$ cat src/rtl/axi4lite_master.sv
// AXI4-Lite initiator: turns single-beat valid/ready commands into AXI4-Lite write or read
// transactions, one at a time, and returns the result with a hang-detection timeout.
module axi4lite_master #(
  parameter int ADDR_WIDTH     = 9,
  parameter int DATA_WIDTH     = 32,
  parameter int TIMEOUT_CYCLES = 256
) (
  input  logic                    m_axi_aclk,
  input  logic                    m_axi_areset,
  input  logic                    cmd_valid,
  output logic                    cmd_ready,
  input  logic                    cmd_write,
  input  logic [ADDR_WIDTH-1:0]   cmd_addr,
  input  logic [DATA_WIDTH-1:0]   cmd_wdata,
  input  logic [DATA_WIDTH/8-1:0] cmd_wstrb,
  output logic                    rsp_valid,
  input  logic                    rsp_ready,
  output logic                    rsp_write,
  output logic [DATA_WIDTH-1:0]   rsp_rdata,
  output logic [1:0]              rsp_resp,
  output logic                    rsp_timeout,
  output logic [ADDR_WIDTH-1:0]   m_axi_awaddr,
  output logic                    m_axi_awvalid,
  input  logic                    m_axi_awready,
  output logic [DATA_WIDTH-1:0]   m_axi_wdata,
  output logic [DATA_WIDTH/8-1:0] m_axi_wstrb,
  output logic                    m_axi_wvalid,
  input  logic                    m_axi_wready,
  input  logic [1:0]              m_axi_bresp,
  input  logic                    m_axi_bvalid,
  output logic                    m_axi_bready,
  output logic [ADDR_WIDTH-1:0]   m_axi_araddr,
  output logic                    m_axi_arvalid,
  input  logic                    m_axi_arready,
  input  logic [DATA_WIDTH-1:0]   m_axi_rdata,
  input  logic [1:0]              m_axi_rresp,
  input  logic                    m_axi_rvalid,
  output logic                    m_axi_rready
);

  localparam int STRB_WIDTH = DATA_WIDTH / 8;
  localparam int CNT_WIDTH  = (TIMEOUT_CYCLES > 1) ? $clog2(TIMEOUT_CYCLES) : 1;
  localparam logic [CNT_WIDTH-1:0] CNT_LAST = CNT_WIDTH'(TIMEOUT_CYCLES - 1);
  localparam logic [CNT_WIDTH-1:0] CNT_ONE  = CNT_WIDTH'(1);
  localparam logic [CNT_WIDTH-1:0] CNT_ZERO = {CNT_WIDTH{1'b0}};
  localparam logic TIMEOUT_EN = (TIMEOUT_CYCLES != 0);

  typedef enum logic [2:0] {
    IDLE    = 3'd0,
    WR_AW_W = 3'd1,
    WR_B    = 3'd2,
    RD_AR   = 3'd3,
    RD_R    = 3'd4,
    RSP     = 3'd5
  } state_t;

  state_t                  state_r, state_s;
  logic [CNT_WIDTH-1:0]    cnt_r, cnt_s;
  logic                    cmd_ready_r, cmd_ready_s;
  logic                    awvalid_r, awvalid_s;
  logic                    wvalid_r, wvalid_s;
  logic                    bready_r, bready_s;
  logic                    arvalid_r, arvalid_s;
  logic                    rready_r, rready_s;
  logic                    rsp_valid_r, rsp_valid_s;
  logic                    rsp_write_r, rsp_write_s;
  logic [DATA_WIDTH-1:0]   rsp_rdata_r, rsp_rdata_s;
  logic [1:0]              rsp_resp_r, rsp_resp_s;
  logic                    rsp_timeout_r, rsp_timeout_s;
  logic [ADDR_WIDTH-1:0]   addr_r, addr_s;
  logic [DATA_WIDTH-1:0]   wdata_r, wdata_s;
  logic [STRB_WIDTH-1:0]   wstrb_r, wstrb_s;
  logic                    abort_s;

  logic aw_hs_s, w_hs_s, b_hs_s, ar_hs_s, r_hs_s, timeout_hit_s;
  assign aw_hs_s = awvalid_r & m_axi_awready;
  assign w_hs_s  = wvalid_r & m_axi_wready;
  assign b_hs_s  = bready_r & m_axi_bvalid;
  assign ar_hs_s = arvalid_r & m_axi_arready;
  assign r_hs_s  = rready_r & m_axi_rvalid;
  // A handshake on the same edge as the last timeout count still counts as completion.
  assign timeout_hit_s = TIMEOUT_EN && (cnt_r == CNT_LAST);

  // Next-state and next-output logic for the transaction sequencer.
  always_comb begin
    state_s       = state_r;
    cnt_s         = cnt_r;
    cmd_ready_s   = cmd_ready_r;
    awvalid_s     = awvalid_r;
    wvalid_s      = wvalid_r;
    bready_s      = bready_r;
    arvalid_s     = arvalid_r;
    rready_s      = rready_r;
    rsp_valid_s   = rsp_valid_r;
    rsp_write_s   = rsp_write_r;
    rsp_rdata_s   = rsp_rdata_r;
    rsp_resp_s    = rsp_resp_r;
    rsp_timeout_s = rsp_timeout_r;
    addr_s        = addr_r;
    wdata_s       = wdata_r;
    wstrb_s       = wstrb_r;
    abort_s       = 1'b0;
    case (state_r)
      IDLE: begin
        cnt_s = CNT_ZERO;
        if (cmd_valid && cmd_ready_r) begin
          cmd_ready_s = 1'b0;
          addr_s      = cmd_addr;
          wdata_s     = cmd_wdata;
          wstrb_s     = cmd_wstrb;
          rsp_write_s = cmd_write;
          if (cmd_write) begin
            state_s   = WR_AW_W;
            awvalid_s = 1'b1;
            wvalid_s  = 1'b1;
          end else begin
            state_s   = RD_AR;
            arvalid_s = 1'b1;
          end
        end else begin
          cmd_ready_s = 1'b1;
        end
      end
      WR_AW_W: begin
        awvalid_s = awvalid_r & ~aw_hs_s;
        wvalid_s  = wvalid_r & ~w_hs_s;
        if (!awvalid_s && !wvalid_s) begin
          state_s  = WR_B;
          bready_s = 1'b1;
          cnt_s    = CNT_ZERO;
        end else if (timeout_hit_s) begin
          abort_s = 1'b1;
        end else if (aw_hs_s || w_hs_s) begin
          cnt_s = CNT_ZERO;
        end else begin
          cnt_s = cnt_r + CNT_ONE;
        end
      end
      WR_B: begin
        if (b_hs_s) begin
          state_s       = RSP;
          bready_s      = 1'b0;
          rsp_valid_s   = 1'b1;
          rsp_resp_s    = m_axi_bresp;
          rsp_rdata_s   = {DATA_WIDTH{1'b0}};
          rsp_timeout_s = 1'b0;
          cnt_s         = CNT_ZERO;
        end else if (timeout_hit_s) begin
          abort_s = 1'b1;
        end else begin
          cnt_s = cnt_r + CNT_ONE;
        end
      end
      RD_AR: begin
        if (ar_hs_s) begin
          state_s   = RD_R;
          arvalid_s = 1'b0;
          rready_s  = 1'b1;
          cnt_s     = CNT_ZERO;
        end else if (timeout_hit_s) begin
          abort_s = 1'b1;
        end else begin
          cnt_s = cnt_r + CNT_ONE;
        end
      end
      RD_R: begin
        if (r_hs_s) begin
          state_s       = RSP;
          rready_s      = 1'b0;
          rsp_valid_s   = 1'b1;
          rsp_resp_s    = m_axi_rresp;
          rsp_rdata_s   = m_axi_rdata;
          rsp_timeout_s = 1'b0;
          cnt_s         = CNT_ZERO;
        end else if (timeout_hit_s) begin
          abort_s = 1'b1;
        end else begin
          cnt_s = cnt_r + CNT_ONE;
        end
      end
      RSP: begin
        cnt_s = CNT_ZERO;
        if (rsp_valid_r && rsp_ready) begin
          state_s     = IDLE;
          rsp_valid_s = 1'b0;
          cmd_ready_s = 1'b1;
        end else begin
          rsp_valid_s = 1'b1;
        end
      end
      default: begin
        state_s     = IDLE;
        cnt_s       = CNT_ZERO;
        cmd_ready_s = 1'b0;
        awvalid_s   = 1'b0;
        wvalid_s    = 1'b0;
        bready_s    = 1'b0;
        arvalid_s   = 1'b0;
        rready_s    = 1'b0;
        rsp_valid_s = 1'b0;
      end
    endcase
    // Abandon the hung transaction: drop every AXI valid/ready and report a synthetic SLVERR.
    if (abort_s) begin
      state_s       = RSP;
      cnt_s         = CNT_ZERO;
      awvalid_s     = 1'b0;
      wvalid_s      = 1'b0;
      bready_s      = 1'b0;
      arvalid_s     = 1'b0;
      rready_s      = 1'b0;
      rsp_valid_s   = 1'b1;
      rsp_resp_s    = 2'b10;
      rsp_timeout_s = 1'b1;
      rsp_rdata_s   = {DATA_WIDTH{1'b0}};
    end else begin
      rsp_timeout_s = rsp_timeout_s;
    end
  end

  // FSM state register.
  always_ff @(posedge m_axi_aclk or posedge m_axi_areset) begin
    if (m_axi_areset) begin
      state_r <= IDLE;
    end else begin
      state_r <= state_s;
    end
  end

  // Timeout counter and all registered outputs.
  always_ff @(posedge m_axi_aclk or posedge m_axi_areset) begin
    if (m_axi_areset) begin
      cnt_r         <= CNT_ZERO;
      cmd_ready_r   <= 1'b0;
      awvalid_r     <= 1'b0;
      wvalid_r      <= 1'b0;
      bready_r      <= 1'b0;
      arvalid_r     <= 1'b0;
      rready_r      <= 1'b0;
      rsp_valid_r   <= 1'b0;
      rsp_write_r   <= 1'b0;
      rsp_rdata_r   <= {DATA_WIDTH{1'b0}};
      rsp_resp_r    <= 2'b00;
      rsp_timeout_r <= 1'b0;
      addr_r        <= {ADDR_WIDTH{1'b0}};
      wdata_r       <= {DATA_WIDTH{1'b0}};
      wstrb_r       <= {STRB_WIDTH{1'b0}};
    end else begin
      cnt_r         <= cnt_s;
      cmd_ready_r   <= cmd_ready_s;
      awvalid_r     <= awvalid_s;
      wvalid_r      <= wvalid_s;
      bready_r      <= bready_s;
      arvalid_r     <= arvalid_s;
      rready_r      <= rready_s;
      rsp_valid_r   <= rsp_valid_s;
      rsp_write_r   <= rsp_write_s;
      rsp_rdata_r   <= rsp_rdata_s;
      rsp_resp_r    <= rsp_resp_s;
      rsp_timeout_r <= rsp_timeout_s;
      addr_r        <= addr_s;
      wdata_r       <= wdata_s;
      wstrb_r       <= wstrb_s;
    end
  end

  assign cmd_ready     = cmd_ready_r;
  assign rsp_valid     = rsp_valid_r;
  assign rsp_write     = rsp_write_r;
  assign rsp_rdata     = rsp_rdata_r;
  assign rsp_resp      = rsp_resp_r;
  assign rsp_timeout   = rsp_timeout_r;
  assign m_axi_awaddr  = addr_r;
  assign m_axi_awvalid = awvalid_r;
  assign m_axi_wdata   = wdata_r;
  assign m_axi_wstrb   = wstrb_r;
  assign m_axi_wvalid  = wvalid_r;
  assign m_axi_bready  = bready_r;
  assign m_axi_araddr  = addr_r;
  assign m_axi_arvalid = arvalid_r;
  assign m_axi_rready  = rready_r;

endmodule

$ cat config.mk
export PLATFORM = ihp-sg13g2
export DESIGN_NAME = axi4lite_master
export DESIGN_NICKNAME = d
export VERILOG_FILES = /design/src/rtl/axi4lite_master.sv
export SDC_FILE = /design/constraint.sdc
export NUM_CORES = 1
export LEC_CHECK = 0
export BUFFER_PORTS_ARGS = -buffer_cell sg13g2_buf_2
export CORE_UTILIZATION = 43
export CTS_BUF_LIST = sg13g2_buf_4
export DETAILED_ROUTE_END_ITERATION = 8
export GPL_TIMING_DRIVEN = 0
export PLACE_DENSITY = 0.72
export SLEW_MARGIN = 20
export SYNTH_ARGS = -nofsm -noshare
export SYNTH_HDL_FRONTEND = slang
export SYNTH_SLANG_ARGS = --single-unit
$ cat constraint.sdc
create_clock -name m_axi_aclk -period 3.51 [get_ports m_axi_aclk]
set_input_delay 0.1755 -clock m_axi_aclk [delete_from_list [all_inputs] [get_ports m_axi_aclk]]
set_output_delay 0.1755 -clock m_axi_aclk [all_outputs]
set_load 0.01 [all_outputs]
* After elaboration in Yosys (flattened, before gate mapping)
Cells that the tools add are included. Widths: inputs -> output; s select.
Cells by class: equality and inequality tests 21, reductions and logical operators 23, add/sub/neg operators 1, mux-type cells 61, bitwise operators 10
Operator list (number):
- $mux 32 | 3
- $mux 8 | 8
- $pmux 32 s2 | 1
- $pmux 8 s4 | 1
- $mux 1 | 26
- $ne 3x3->1 const B | 8
- $mux 3 | 7
- $reduce_or 4->1 | 5
- $pmux 1 s3 | 6
- $pmux 3 s6 | 1
- $reduce_and 3->1 | 5
- $ne 2x1->1 const B | 5
- $add 8x1->8 const B | 1
- $eq 8x8->1 const B | 1
- $mux 2 | 4
- $pmux 1 s4 | 2
- $and 1x1->1 | 7
- $eq 3x2->1 const B | 2
- $eq 3x3->1 const B | 2
- $reduce_and 6->1 | 1
- $ne 4x4->1 const B | 1
- $pmux 2 s2 | 1
- $reduce_and 2->1 | 2
- $reduce_and 4->1 | 1
- other kinds (10) | 15
Storage, ports and cells: register bits after elaboration 99, output and inout port bits 97, input bits 91, logic and storage cells 132

* Logic depth before layout (Yosys ltp)
Gate-level depths: netlist of run 1.
depth after elaboration 9, depth in mapped cells 7, gate-level depth less buffers 5

* Least setup slack after synthesis of run 1
No wires, ideal clock.
path type reg2reg, start point register cnt_r[0], end point register rsp_resp_r[1], in the netlist rsp_resp[1], arrival time 1009 ps, setup slack 2382 ps, stages on the path, launching flop included 7, path buffers 1, library setup time 119 ps, cells stage by stage dfrbpq_1 -> and4_1 -> and2_2 -> nand3_1 -> a21oi_2 -> buf_8 -> nand3b_1
On the way: word-level cells in the longest chain between the ends 6, elaborated cells between the ends (all ways) 12, classes of those cells eq/ne: 3; mux: 7; reduce/logical: 2
Ends and longest elaborated chain:
- from (decl) | RTL line 58 | logic [CNT_WIDTH-1:0] cnt_r, cnt_s;
- from (signal assigned) | RTL line 249 | cnt_r <= cnt_s;
- $eq 8x8->1 * | RTL line 82 | assign timeout_hit_s = TIMEOUT_EN && (cnt_r == CNT_LAST);
- $mux 1 *
- $mux 1 (on tied branches)
- $pmux 1 s4 * | RTL line 103 | case (state_r)
- $ne 3x3->1 (no line) / $reduce_bool 3->1 (equally long branches)
- $reduce_and 3->1 (no line)
- to (signal assigned) | RTL line 259 | rsp_resp_r <= rsp_resp_s;
- to (decl) | RTL line 68 | logic [1:0] rsp_resp_r, rsp_resp_s;
Every way passes the cells marked *; elsewhere a longest branch is shown, timed or not. A chain may end at the register's enable or synchronous reset.

* Worst setup path in the final report of run 1
start point register state_r[1], end point register addr_r[2], in the netlist m_axi_araddr[2]
On the way: word-level cells in the longest chain between the ends 2
Ends and longest elaborated chain:
- from (decl) | RTL line 57 | state_t state_r, state_s;
- from (signal assigned) | RTL line 226 | state_r <= state_s;
- $logic_not 3->1 | RTL line 103
- $reduce_and 2->1 (no line)
- to (signal assigned) | RTL line 245 | addr_r <= {ADDR_WIDTH{1'b0}};
- to (signal assigned) | RTL line 261 | addr_r <= addr_s;
- to (decl) | RTL line 70 | logic [ADDR_WIDTH-1:0] addr_r, addr_s;
No other way between the ends.

==> results of run 1 <==
cells in the mapped netlist, drive strengths merged:
master / instances
nor2: 19
a221oi: 2
nor3: 4
or2: 2
and2: 7
nand2b: 6
buf: 33
mux2: 47
a21oi: 7
nor2b: 5
and4: 2
and3: 2
or3: 1
a22oi: 38
xnor2: 3
xor2: 4
o21ai: 54
inv: 9
nor4: 2
nand3b: 1
nand3: 7
dfrbpq: 99
nand2: 47
a21o: 2
worst max-delay path, delay by kind of cell (launching register included):
family / cells / cell delay (ns)
flops: 1 / 0.24
buf+inv: 6 / 1.00
mux: 1 / 0.21
simple gates: 1 / 0.30
cell type report:
type                            instances  area, µm²
Buffer                                 33        361
Multi-Input combinational cell        262       2880
Fill cell                            1036       8240
Sequential cell                        99       4850
Timing Repair Buffer                  226       1980
Clock inverter                         13       70.8
Inverter                                9       50.8
Clock buffer                           17        247
flip-flops by register name, summed over array words and instances, names as in the netlist, 2 cells and up:
| register | flops |
|---|---|
| rsp_resp | 2 |
| state_r | 3 |
| rsp_rdata | 32 |
| cnt_r | 8 |
| m_axi_araddr | 9 |
| m_axi_wstrb | 4 |
| m_axi_wdata | 32 |
cell usage in the layout, fill, tap and decap left out, drive strengths merged:
cell type / instances
nand2: 47
xor2: 4
or2: 2
mux2: 47
and4: 2
inv: 22
o21ai: 54
dfrbpq: 99
nor2b: 5
or3: 1
nor4: 2
a21o: 2
and3: 2
xnor2: 3
a221oi: 2
and2: 7
a22oi: 38
buf: 276
nand3b: 1
nand2b: 6
nand3: 7
nor2: 19
nor3: 4
a21oi: 7
kinds of logic after synthesis:
family	Yosys count	share of synthesized area, %
buffers and inverters	42	5.06
AOI/OAI and AO/OA	103	12.7
and+or+nand+nor	105	11.0
muxes	47	10.5
DFF	99	59.6
xor gates and xnor gates	7	1.25
report_power, final:
group	total, µW	internal, µW	switching (µW)
sequential	1450	1450	0
combinational	56.0	28.7	27.2
clock	441	188	252
total	1950	1670	279
worst max path at each step:
stage	startpoint	end	slack, ns	depth (start not counted)
global placement	m_axi_areset	rsp_rdata[6]	0.79	2
CTS	state_r[1]	m_axi_araddr[2]	1.63	8
global route	state_r[1]	m_axi_araddr[2]	1.49	8
floorplan	m_axi_areset	cmd_ready	1.42	1
finish	state_r[1]	m_axi_araddr[2]	1.66	8
detailed placement	state_r[1]	m_axi_araddr[1]	1.63	8
metrics by stage:
| step | std cells | area [µm²] | power [µW] | util (%) | hold slack [ns] |
|---|---|---|---|---|---|
| after detailed placement | 629 | 10100 | 1530 | 54.2 | 0.285 |
| after global routing | 659 | 10400 | 2010 | 55.9 | 0.0132 |
| after CTS | 659 | 10400 | 1960 | 55.9 | 0.0505 |
| final | 659 | 10400 | 1950 | 55.9 | 0.0667 |
| after global placement | 590 | 9840 | 1530 | 52.7 | 0.283 |
| after floorplan | 403 | 8140 | 1490 | - | 0.282 |
metal layers:
layer	GRT usage [%]	wire (µm)	up-vias
Metal4	0	242	0
Metal3	12.5	7840	57
Metal2	22.9	11100	1844
Metal1	-	-	1996
Metal5	0	0	-
==> impl_metrics.env, run 1 <==
export IMPL_outcome="complete, but fails checks"
export IMPL_violations="max-fanout violations"
export IMPL_portBuffers=187
export IMPL_cp_common_cell="buf_1"
export IMPL_crit_path_top_delay_cell="nor4_2"
export IMPL_dieArea_um2=29800
export IMPL_holdPathStages=2
export IMPL_hold_viol_final=0
export IMPL_cts_sinks=99
export IMPL_r2r_cells=8
export IMPL_cts_max_level=4
export IMPL_min_delay_start="cmd_addr[3]"
export IMPL_syn_nets=494
export IMPL_dr_pass1_iters=4
export IMPL_antenna_cells=0
export IMPL_core_region_area_um2=18700
export IMPL_gp_congestion=0.519
export IMPL_final_min_clock_period_ns=1.85
export IMPL_synthCells=403
export IMPL_grtUsageTotal_pct=8.55
export IMPL_min_path_type="primary input to flop"
export IMPL_synth_area_leader_cell="dfrbpq_1"
export IMPL_maxCapViolCount=0
export IMPL_vias_per_cell=5.91
export IMPL_detail_route_drc_violations=0
export IMPL_p_per_area_nw_per_um2=187
export IMPL_std_cell_rows=36
export IMPL_io_pins=188
export IMPL_whs_endpoint="m_axi_araddr[3]"
export IMPL_synth_area_leaders="dfrbpq_1, mux2_1, o21ai_1"
export IMPL_fp_dieW_um=173
export IMPL_pre_cts_slack_ns=1.63
export IMPL_cp_required_ns=3.69
export IMPL_ir_worst_vdd_mv=1.83
export IMPL_layout_nets=739
export IMPL_yosysSeqAreaShare_pct=59.6
export IMPL_die_h_um=173
export IMPL_skew_ns=0.0103
export IMPL_tightest_slew_ns=0.280
export IMPL_slew_viol_final=0
export IMPL_rsz0062_at_grt="no"
export IMPL_syn2layout_area_growth_pct=28.2
export IMPL_cts_resized_gates=0
export IMPL_clk_pin_slew_ns=0.05
export IMPL_arrival_ns=2.04
export IMPL_r2r_slack_ns=1.66
export IMPL_root_buffer="buf_4"
export IMPL_vias=3897
export IMPL_clock_path_buffers=2
export IMPL_cp_slowest_stage_delay_ns=0.30
export IMPL_floorplan_initialDensity_pct=43.6
export IMPL_crit_chain="buf_4 -> buf_1 -> nor4_2 -> buf_2 -> buf_1 -> buf_2 -> buf_1 -> mux2_1"
export IMPL_yosysTopAreaCellShare_pct=59.6
export IMPL_rr_endpoint="m_axi_araddr[2]"
export IMPL_grt_max_degree=17
export IMPL_path_class="flop to flop"
export IMPL_synth_seq_cells=99
export IMPL_grt_overflow=0
export IMPL_drt_initial_drc_count=160
export IMPL_antenna_found_initial=0
export IMPL_r2r_start="state_r[1]"
export IMPL_grt_pass1_vias=4060
export IMPL_postCtsSetupBuffers=0
export IMPL_grt_pass1_wl_mm=28.5
export IMPL_cts_tree="done"
export IMPL_drv_fanout=1
export IMPL_hpwl_mm=15.5
export IMPL_fin_ws_ns=1.66
export IMPL_clk_insertion_delay_late_ns=0.30
export IMPL_nWellTaps=0
export IMPL_wire_per_inst_um=29.1
export IMPL_ant_nets=0
export IMPL_hold_buffers=0
export IMPL_cp_max_fo=8
export IMPL_finalWirelength_mm=19.2
export IMPL_setup_tns_final_ns=0
export IMPL_cp_start_kind="flop"
export IMPL_slew_headroom_pct=88.8
export IMPL_synthesis_area_um2=8140
export IMPL_p_leak_uw=0.578
export IMPL_setup_violations=0
export IMPL_fmax_mhz=539
export IMPL_yosys_warnings=1
export IMPL_drive_above_1_share_pct=34.7
export IMPL_cts_buffers=17
export IMPL_period_share_pct=52.8
export IMPL_end_kind="flop"
export IMPL_avgSynthCellArea_um2=20.2
export IMPL_yosys_cell_types_count=32
Note: power is estimated with default switching activity, not from simulation.
==> run 2, diff against run 1 <==
--- a/config.mk
+++ b/config.mk
@@ -10,7 +10,7 @@
 export CTS_BUF_LIST = sg13g2_buf_4
 export DETAILED_ROUTE_END_ITERATION = 8
 export GPL_TIMING_DRIVEN = 0
-export PLACE_DENSITY = 0.72
+export PLACE_DENSITY = 0.75
 export SLEW_MARGIN = 20
 export SYNTH_ARGS = -nofsm -noshare
 export SYNTH_HDL_FRONTEND = slang
==> constraint.sdc (replaced) <==
create_clock -name m_axi_aclk -period 1.5 [get_ports m_axi_aclk]
set_input_delay 0.075 -clock m_axi_aclk [delete_from_list [all_inputs] [get_ports m_axi_aclk]]
set_output_delay 0.075 -clock m_axi_aclk [all_outputs]
set_load 0.01 [all_outputs]
==> impl_metrics.env, run 2 (synthesized netlist as in run 1, its figures left out) <==
export IMPL_path_class="flop to flop"
export IMPL_critical_path_startpoint="state_r[2]"
export IMPL_io_pins=188
export IMPL_drv_fanout=1
export IMPL_nWellTaps=0
export IMPL_p_per_area_nw_per_um2=391
export IMPL_violations="max-fanout violations"
export IMPL_ir_worst_vdd_mv=3.58
export IMPL_fin_util_pct=64.1
export IMPL_setup_violations=0
export IMPL_portBuffers=187
export IMPL_grt_pass1_vias=4396
export IMPL_cp_slowest_stage_delay_ns=0.20
export IMPL_std_cell_rows=36
export IMPL_mostFrequentLayoutCells="buf_2, dfrbpq_1, dlygate4sd3_1"
export IMPL_vias=4347
export IMPL_period_share_pct=95.2
export IMPL_core_region_area_um2=18700
export IMPL_syn2layout_area_growth_pct=47.1
export IMPL_cts_sinks=99
export IMPL_grt_use_metal4_pct=0.460
export IMPL_crit_chain="buf_8 -> buf_4 -> buf_2 -> buf_4 -> inv_1 -> nor4_2 -> buf_2 -> buf_2 -> buf_4 -> a22oi_1 -> o21ai_1"
export IMPL_root_buffer="buf_4"
export IMPL_cts_buffers=17
export IMPL_critical_path_top_delay_family="buffers and inverters"
export IMPL_drive_above_1_share_pct=33.8
export IMPL_crit_path_top_delay_cell="dfrbpq_1"
export IMPL_skew_ns=0.00742
export IMPL_cts_tree="done"
export IMPL_die_h_um=173
export IMPL_rsz0062_at_grt="yes"
export IMPL_maxCapViolCount=0
export IMPL_clk_insertion_delay_late_ns=0.29
export IMPL_grt_overflow=0
export IMPL_finish_instance_area_um2=12000
export IMPL_holdWs_ns=0.0391
export IMPL_wl_metal4_um=748
export IMPL_slew_headroom_pct=89.9
export IMPL_wire_per_inst_um=27.8
export IMPL_cp_start_kind="flop"
export IMPL_min_delay_start="m_axi_rvalid"
export IMPL_grtUsageTotal_pct=9.28
export IMPL_cts_max_level=4
export IMPL_grt_util_metal2_pct=25.1
export IMPL_final_common_cell="buf_2"
export IMPL_slew_viol_final=0
export IMPL_critPathBufInv=8
export IMPL_finalWirelength_mm=21.0
export IMPL_cp_required_ns=1.65
export IMPL_grt_pass1_wl_mm=30.9
export IMPL_p_leak_uw=0.526
export IMPL_clk_pin_slew_ns=0.05
export IMPL_power_uw=4680
export IMPL_placed_cells=629
export IMPL_antenna_found_initial=0
export IMPL_wl_metal3_mm=8.13
export IMPL_dieArea_um2=29800
export IMPL_antenna_cells=0
export IMPL_top_usage_layer="Metal2"
export IMPL_cp_max_fo=8
export IMPL_fp_dieW_um=173
export IMPL_hold_viol_final=0
export IMPL_outcome="complete, but fails checks"
export IMPL_gp_congestion=0.542
export IMPL_tightest_slew_ns=0.252
export IMPL_end_kind="flop"
export IMPL_dr_pass1_iters=4
export IMPL_drt_initial_drc_count=220
export IMPL_placed_area_um2=10100
export IMPL_clock_path_buffers=2
export IMPL_r2r_start="state_r[2]"
export IMPL_final_cells=757
export IMPL_floorplan_initialDensity_pct=43.6
export IMPL_use_metal3_pct=12.9
export IMPL_drt_metal2_wl_mm=12.1
export IMPL_ant_nets=0
export IMPL_min_path_type="primary input to flop"
export IMPL_vias_per_cell=5.74
export IMPL_hpwl_mm=15.7
export IMPL_detail_route_drc_violations=0
export IMPL_fmax_mhz=700
export IMPL_final_min_clock_period_ns=1.43
export IMPL_layout_nets=837
export IMPL_arrival_ns=1.58
export IMPL_grt_max_degree=17
-- run 2: layer usage --
layer / vias to the layer above / share of wire, %
Metal1: 2197 / -
Metal3: 111 / 39
Metal2: 2037 / 58
Metal5: - / 0.014
Metal4: 2 / 3.6
-- run 2: final cells by class --
class                           count  area, µm²
Timing Repair Buffer              324       3500
Inverter                            9       52.6
Buffer                             33        376
Multi-Input combinational cell    262       2880
Sequential cell                    99       4850
Clock inverter                     13       70.8
Fill cell                         875       6700
Clock buffer                       17        247
-- run 2: worst paths after layout --
kind | endpoint | slack, ns | cells after the start
worst max register to register | rsp_rdata[24] | 0.07 | 11
min in group asynchronous | m_axi_wstrb[0] | 0.16 | 3
worst min register to register | cnt_r[0] | 0.29 | 1
worst min-delay path | m_axi_rready | 0.04 | 4
worst max-delay path | rsp_rdata[24] | 0.07 | 11
max in group asynchronous | rsp_rdata[22] | 0.76 | 5
-- run 2: what timing repair did --
| action | 4_1_cts | 5_1_grt |
|---|---|---|
| pin swaps | 3 | 6 |
| cloned | 0 | 0 |
| setup buffers | 6 | 14 |
| endpoints found under the setup margin | 76 | 60 |
| gates resized for setup | 15 | 17 |
| hold endpoints to repair | 80 | 0 |
| hold buffers | 78 | 0 |
-- run 2: through the flow --
stage | worst slack, ns | TNS [ns]
2_1_floorplan | 0.352 | 0
3_3_place_gp | -0.0431 | -1.98
3_5_place_dp | -0.368 | -10.93
4_1_cts | 0.00216 | 0
5_1_grt | -0.0179 | -0.0834
6_report | 0.0716 | 0
-- run 2: power breakdown --
part	internal, µW	total (µW)	switching (µW)
registers	3400	3400	0
logic	176	258	82.4
clock network	441	1020	581
-- run 2: worst register-to-register path, stage by stage (launching register included) --
cell and delay [ns]:
dfrbpq_1 0.20, buf_8 0.07, buf_4 0.10, buf_2 0.09, buf_4 0.11, inv_1 0.06, nor4_2 0.14, buf_2 0.15
buf_2 0.11, buf_4 0.12, a22oi_1 0.08, o21ai_1 0.06
==> run 3, diff against run 2 <==
--- a/config.mk
+++ b/config.mk
@@ -5,12 +5,11 @@
 export SDC_FILE = /design/constraint.sdc
 export NUM_CORES = 1
 export LEC_CHECK = 0
-export BUFFER_PORTS_ARGS = -buffer_cell sg13g2_buf_2
 export CORE_UTILIZATION = 43
 export CTS_BUF_LIST = sg13g2_buf_4
 export DETAILED_ROUTE_END_ITERATION = 8
+export DONT_BUFFER_PORTS = 1
 export GPL_TIMING_DRIVEN = 0
-export PLACE_DENSITY = 0.75
 export SLEW_MARGIN = 20
 export SYNTH_ARGS = -nofsm -noshare
 export SYNTH_HDL_FRONTEND = slang
==> impl_metrics.env, run 3 (synthesized netlist as in run 1, its figures left out) <==
export IMPL_skew_ns=0.00634
export IMPL_mostFrequentLayoutCells="dfrbpq_1, dlygate4sd3_1, o21ai_1"
export IMPL_hold_viol_final=0
export IMPL_grt_pass1_vias=3788
export IMPL_std_cell_rows=36
export IMPL_grt_overflow=0
export IMPL_tightest_slew_ns=0.246
export IMPL_final_cells=568
export IMPL_detail_route_drc_violations=0
export IMPL_cts_max_level=4
export IMPL_clk_pin_slew_ns=0.05
export IMPL_cts_tree="done"
export IMPL_layout_nets=648
export IMPL_grt_max_degree=17
export IMPL_arrival_ns=1.59
export IMPL_path_class="flop to flop"
export IMPL_outcome="complete, but fails checks"
export IMPL_gp_congestion=0.535
export IMPL_syn2layout_area_growth_pct=26.9
export IMPL_p_per_area_nw_per_um2=446
export IMPL_finish_instance_area_um2=10300
export IMPL_clock_path_buffers=2
export IMPL_combPwrFrac_pct=4.0
export IMPL_hpwl_mm=14.3
export IMPL_cts_buffers=17
export IMPL_placed_cells=444
export IMPL_ir_worst_vdd_mv=3.93
export IMPL_cp_max_fo=8
export IMPL_pre_cts_slack_ns=-0.410
export IMPL_die_h_um=173
export IMPL_highest_layer="Metal5"
export IMPL_grtUsageTotal_pct=8.47
export IMPL_floorplan_initialDensity_pct=43.6
export IMPL_holdWs_ns=0.0378
export IMPL_fin_ws_ns=0.0794
export IMPL_slew_headroom_pct=90.2
export IMPL_setup_violations=0
export IMPL_drt_initial_drc_count=186
export IMPL_nWellTaps=0
export IMPL_drv_fanout=1
export IMPL_clk_insertion_delay_late_ns=0.29
export IMPL_vias=3694
export IMPL_drive_above_1_share_pct=12.0
export IMPL_final_min_clock_period_ns=1.42
export IMPL_end_kind="flop"
export IMPL_dr_pass1_iters=4
export IMPL_wl_metal4_um=508
export IMPL_antenna_cells=0
export IMPL_maxCapViolCount=0
export IMPL_wl_metal3_mm=7.78
export IMPL_core_region_area_um2=18700
export IMPL_drt_metal2_wl_mm=10.9
export IMPL_period_share_pct=94.7
export IMPL_fmax_mhz=704
export IMPL_cp_start_kind="flop"
export IMPL_finalWirelength_mm=19.2
export IMPL_wire_per_inst_um=33.7
export IMPL_portBuffers=0
export IMPL_setup_tns_final_ns=0
export IMPL_switching_share_pct=13.8
export IMPL_violations="max-fanout violations"
export IMPL_fp_dieW_um=173
export IMPL_antenna_found_initial=0
export IMPL_internal_power_uw=3970
export IMPL_min_path_type="primary input to flop"
export IMPL_ant_nets=0
export IMPL_root_buffer="buf_4"
export IMPL_io_pins=188
export IMPL_cts_sinks=99
export IMPL_p_leak_uw=0.606
export IMPL_grt_pass1_wl_mm=28.1
export IMPL_dieArea_um2=29800
export IMPL_pwr_share_clk_pct=22.1
export IMPL_switching_power_uw=637
export IMPL_final_common_cell="dfrbpq_1"
export IMPL_slew_viol_final=0
export IMPL_placed_area_um2=8440
export IMPL_vias_per_cell=6.50
export IMPL_cp_required_ns=1.67
export IMPL_p_seq_share_pct=73.9
run 3: cell types whose count changed in the layout (fill, tap and decap cells not counted):
cell           previous run  this run
buf_8                     8        11
dfrbpq_2                  1         2
dlygate4sd3_1            78        82
buf_2                   211        22
buf_4                    26        23
buf_1                    51        47
dfrbpq_1                 98        97
run 3: stage by stage:
| stage | total power, µW | util [%] |
|---|---|---|
| after CTS | 4630 | 54.4 |
| after global routing | 4730 | 55.3 |
| after floorplan | 3480 | - |
| final | 4610 | 55.3 |
| after global placement | 3490 | 43.6 |
| after detailed placement | 3500 | 45.2 |
run 3: final timing paths:
check / startpoint / endpoint / slack [ns] / cells past startpoint
hold reg to reg: cnt_r[0] / cnt_r[0] / 0.32 / 1
max in group asynchronous: m_axi_areset / m_axi_wdata[1] / 0.79 / 5
hold / removal: m_axi_rresp[1] / rsp_resp[1] / 0.04 / 3
setup / recovery: state_r[1] / m_axi_wdata[29] / 0.08 / 8
min in group asynchronous: m_axi_areset / m_axi_wdata[8] / 0.18 / 3
setup reg to reg: state_r[1] / m_axi_wdata[29] / 0.08 / 8
run 3: critical path, stage by stage (launching register included):
cell      delay (ns)
dfrbpq_2        0.22
buf_4           0.09
buf_2           0.12
nor4_2          0.19
buf_2           0.14
buf_4           0.13
buf_2           0.11
buf_4           0.13
mux2_1          0.17
run 3: metal layers:
| metal | track usage (%) | vias up |
|---|---|---|
| Metal1 | - | 1816 |
| Metal2 | 22.4 | 1797 |
| Metal3 | 12.2 | 77 |
| Metal4 | 0.399 | 4 |
| Metal5 | 0 | - |
run 3: area by class of cell:
class,instances,area [µm²]
multi-input cells,262,2880
plain buffers,33,361
inverters,9,52.6
flip-flops and latches,99,4850
repair buffers,135,1870
fillers,956,8350
clock buffers,17,247
clock inverters,13,70.8
run 3: repair_timing:
action | CTS | global route
pin swaps | 2 | 5
setup buffers | 4 | 8
hold buffers | 80 | 2
resized for setup | 17 | 14
hold endpoints to repair | 83 | 2
setup endpoints to repair | 76 | 66
run 3: power groups by stage:
stage          clock network [µW]  logic [µW]  registers, µW
2_1_floorplan                   0        28.7           3450
3_3_place_gp                    0        37.9           3460
3_5_place_dp                    0        50.1           3450
4_1_cts                      1050         183           3400
5_1_grt                      1140         198           3400
6_report                     1020         186           3400
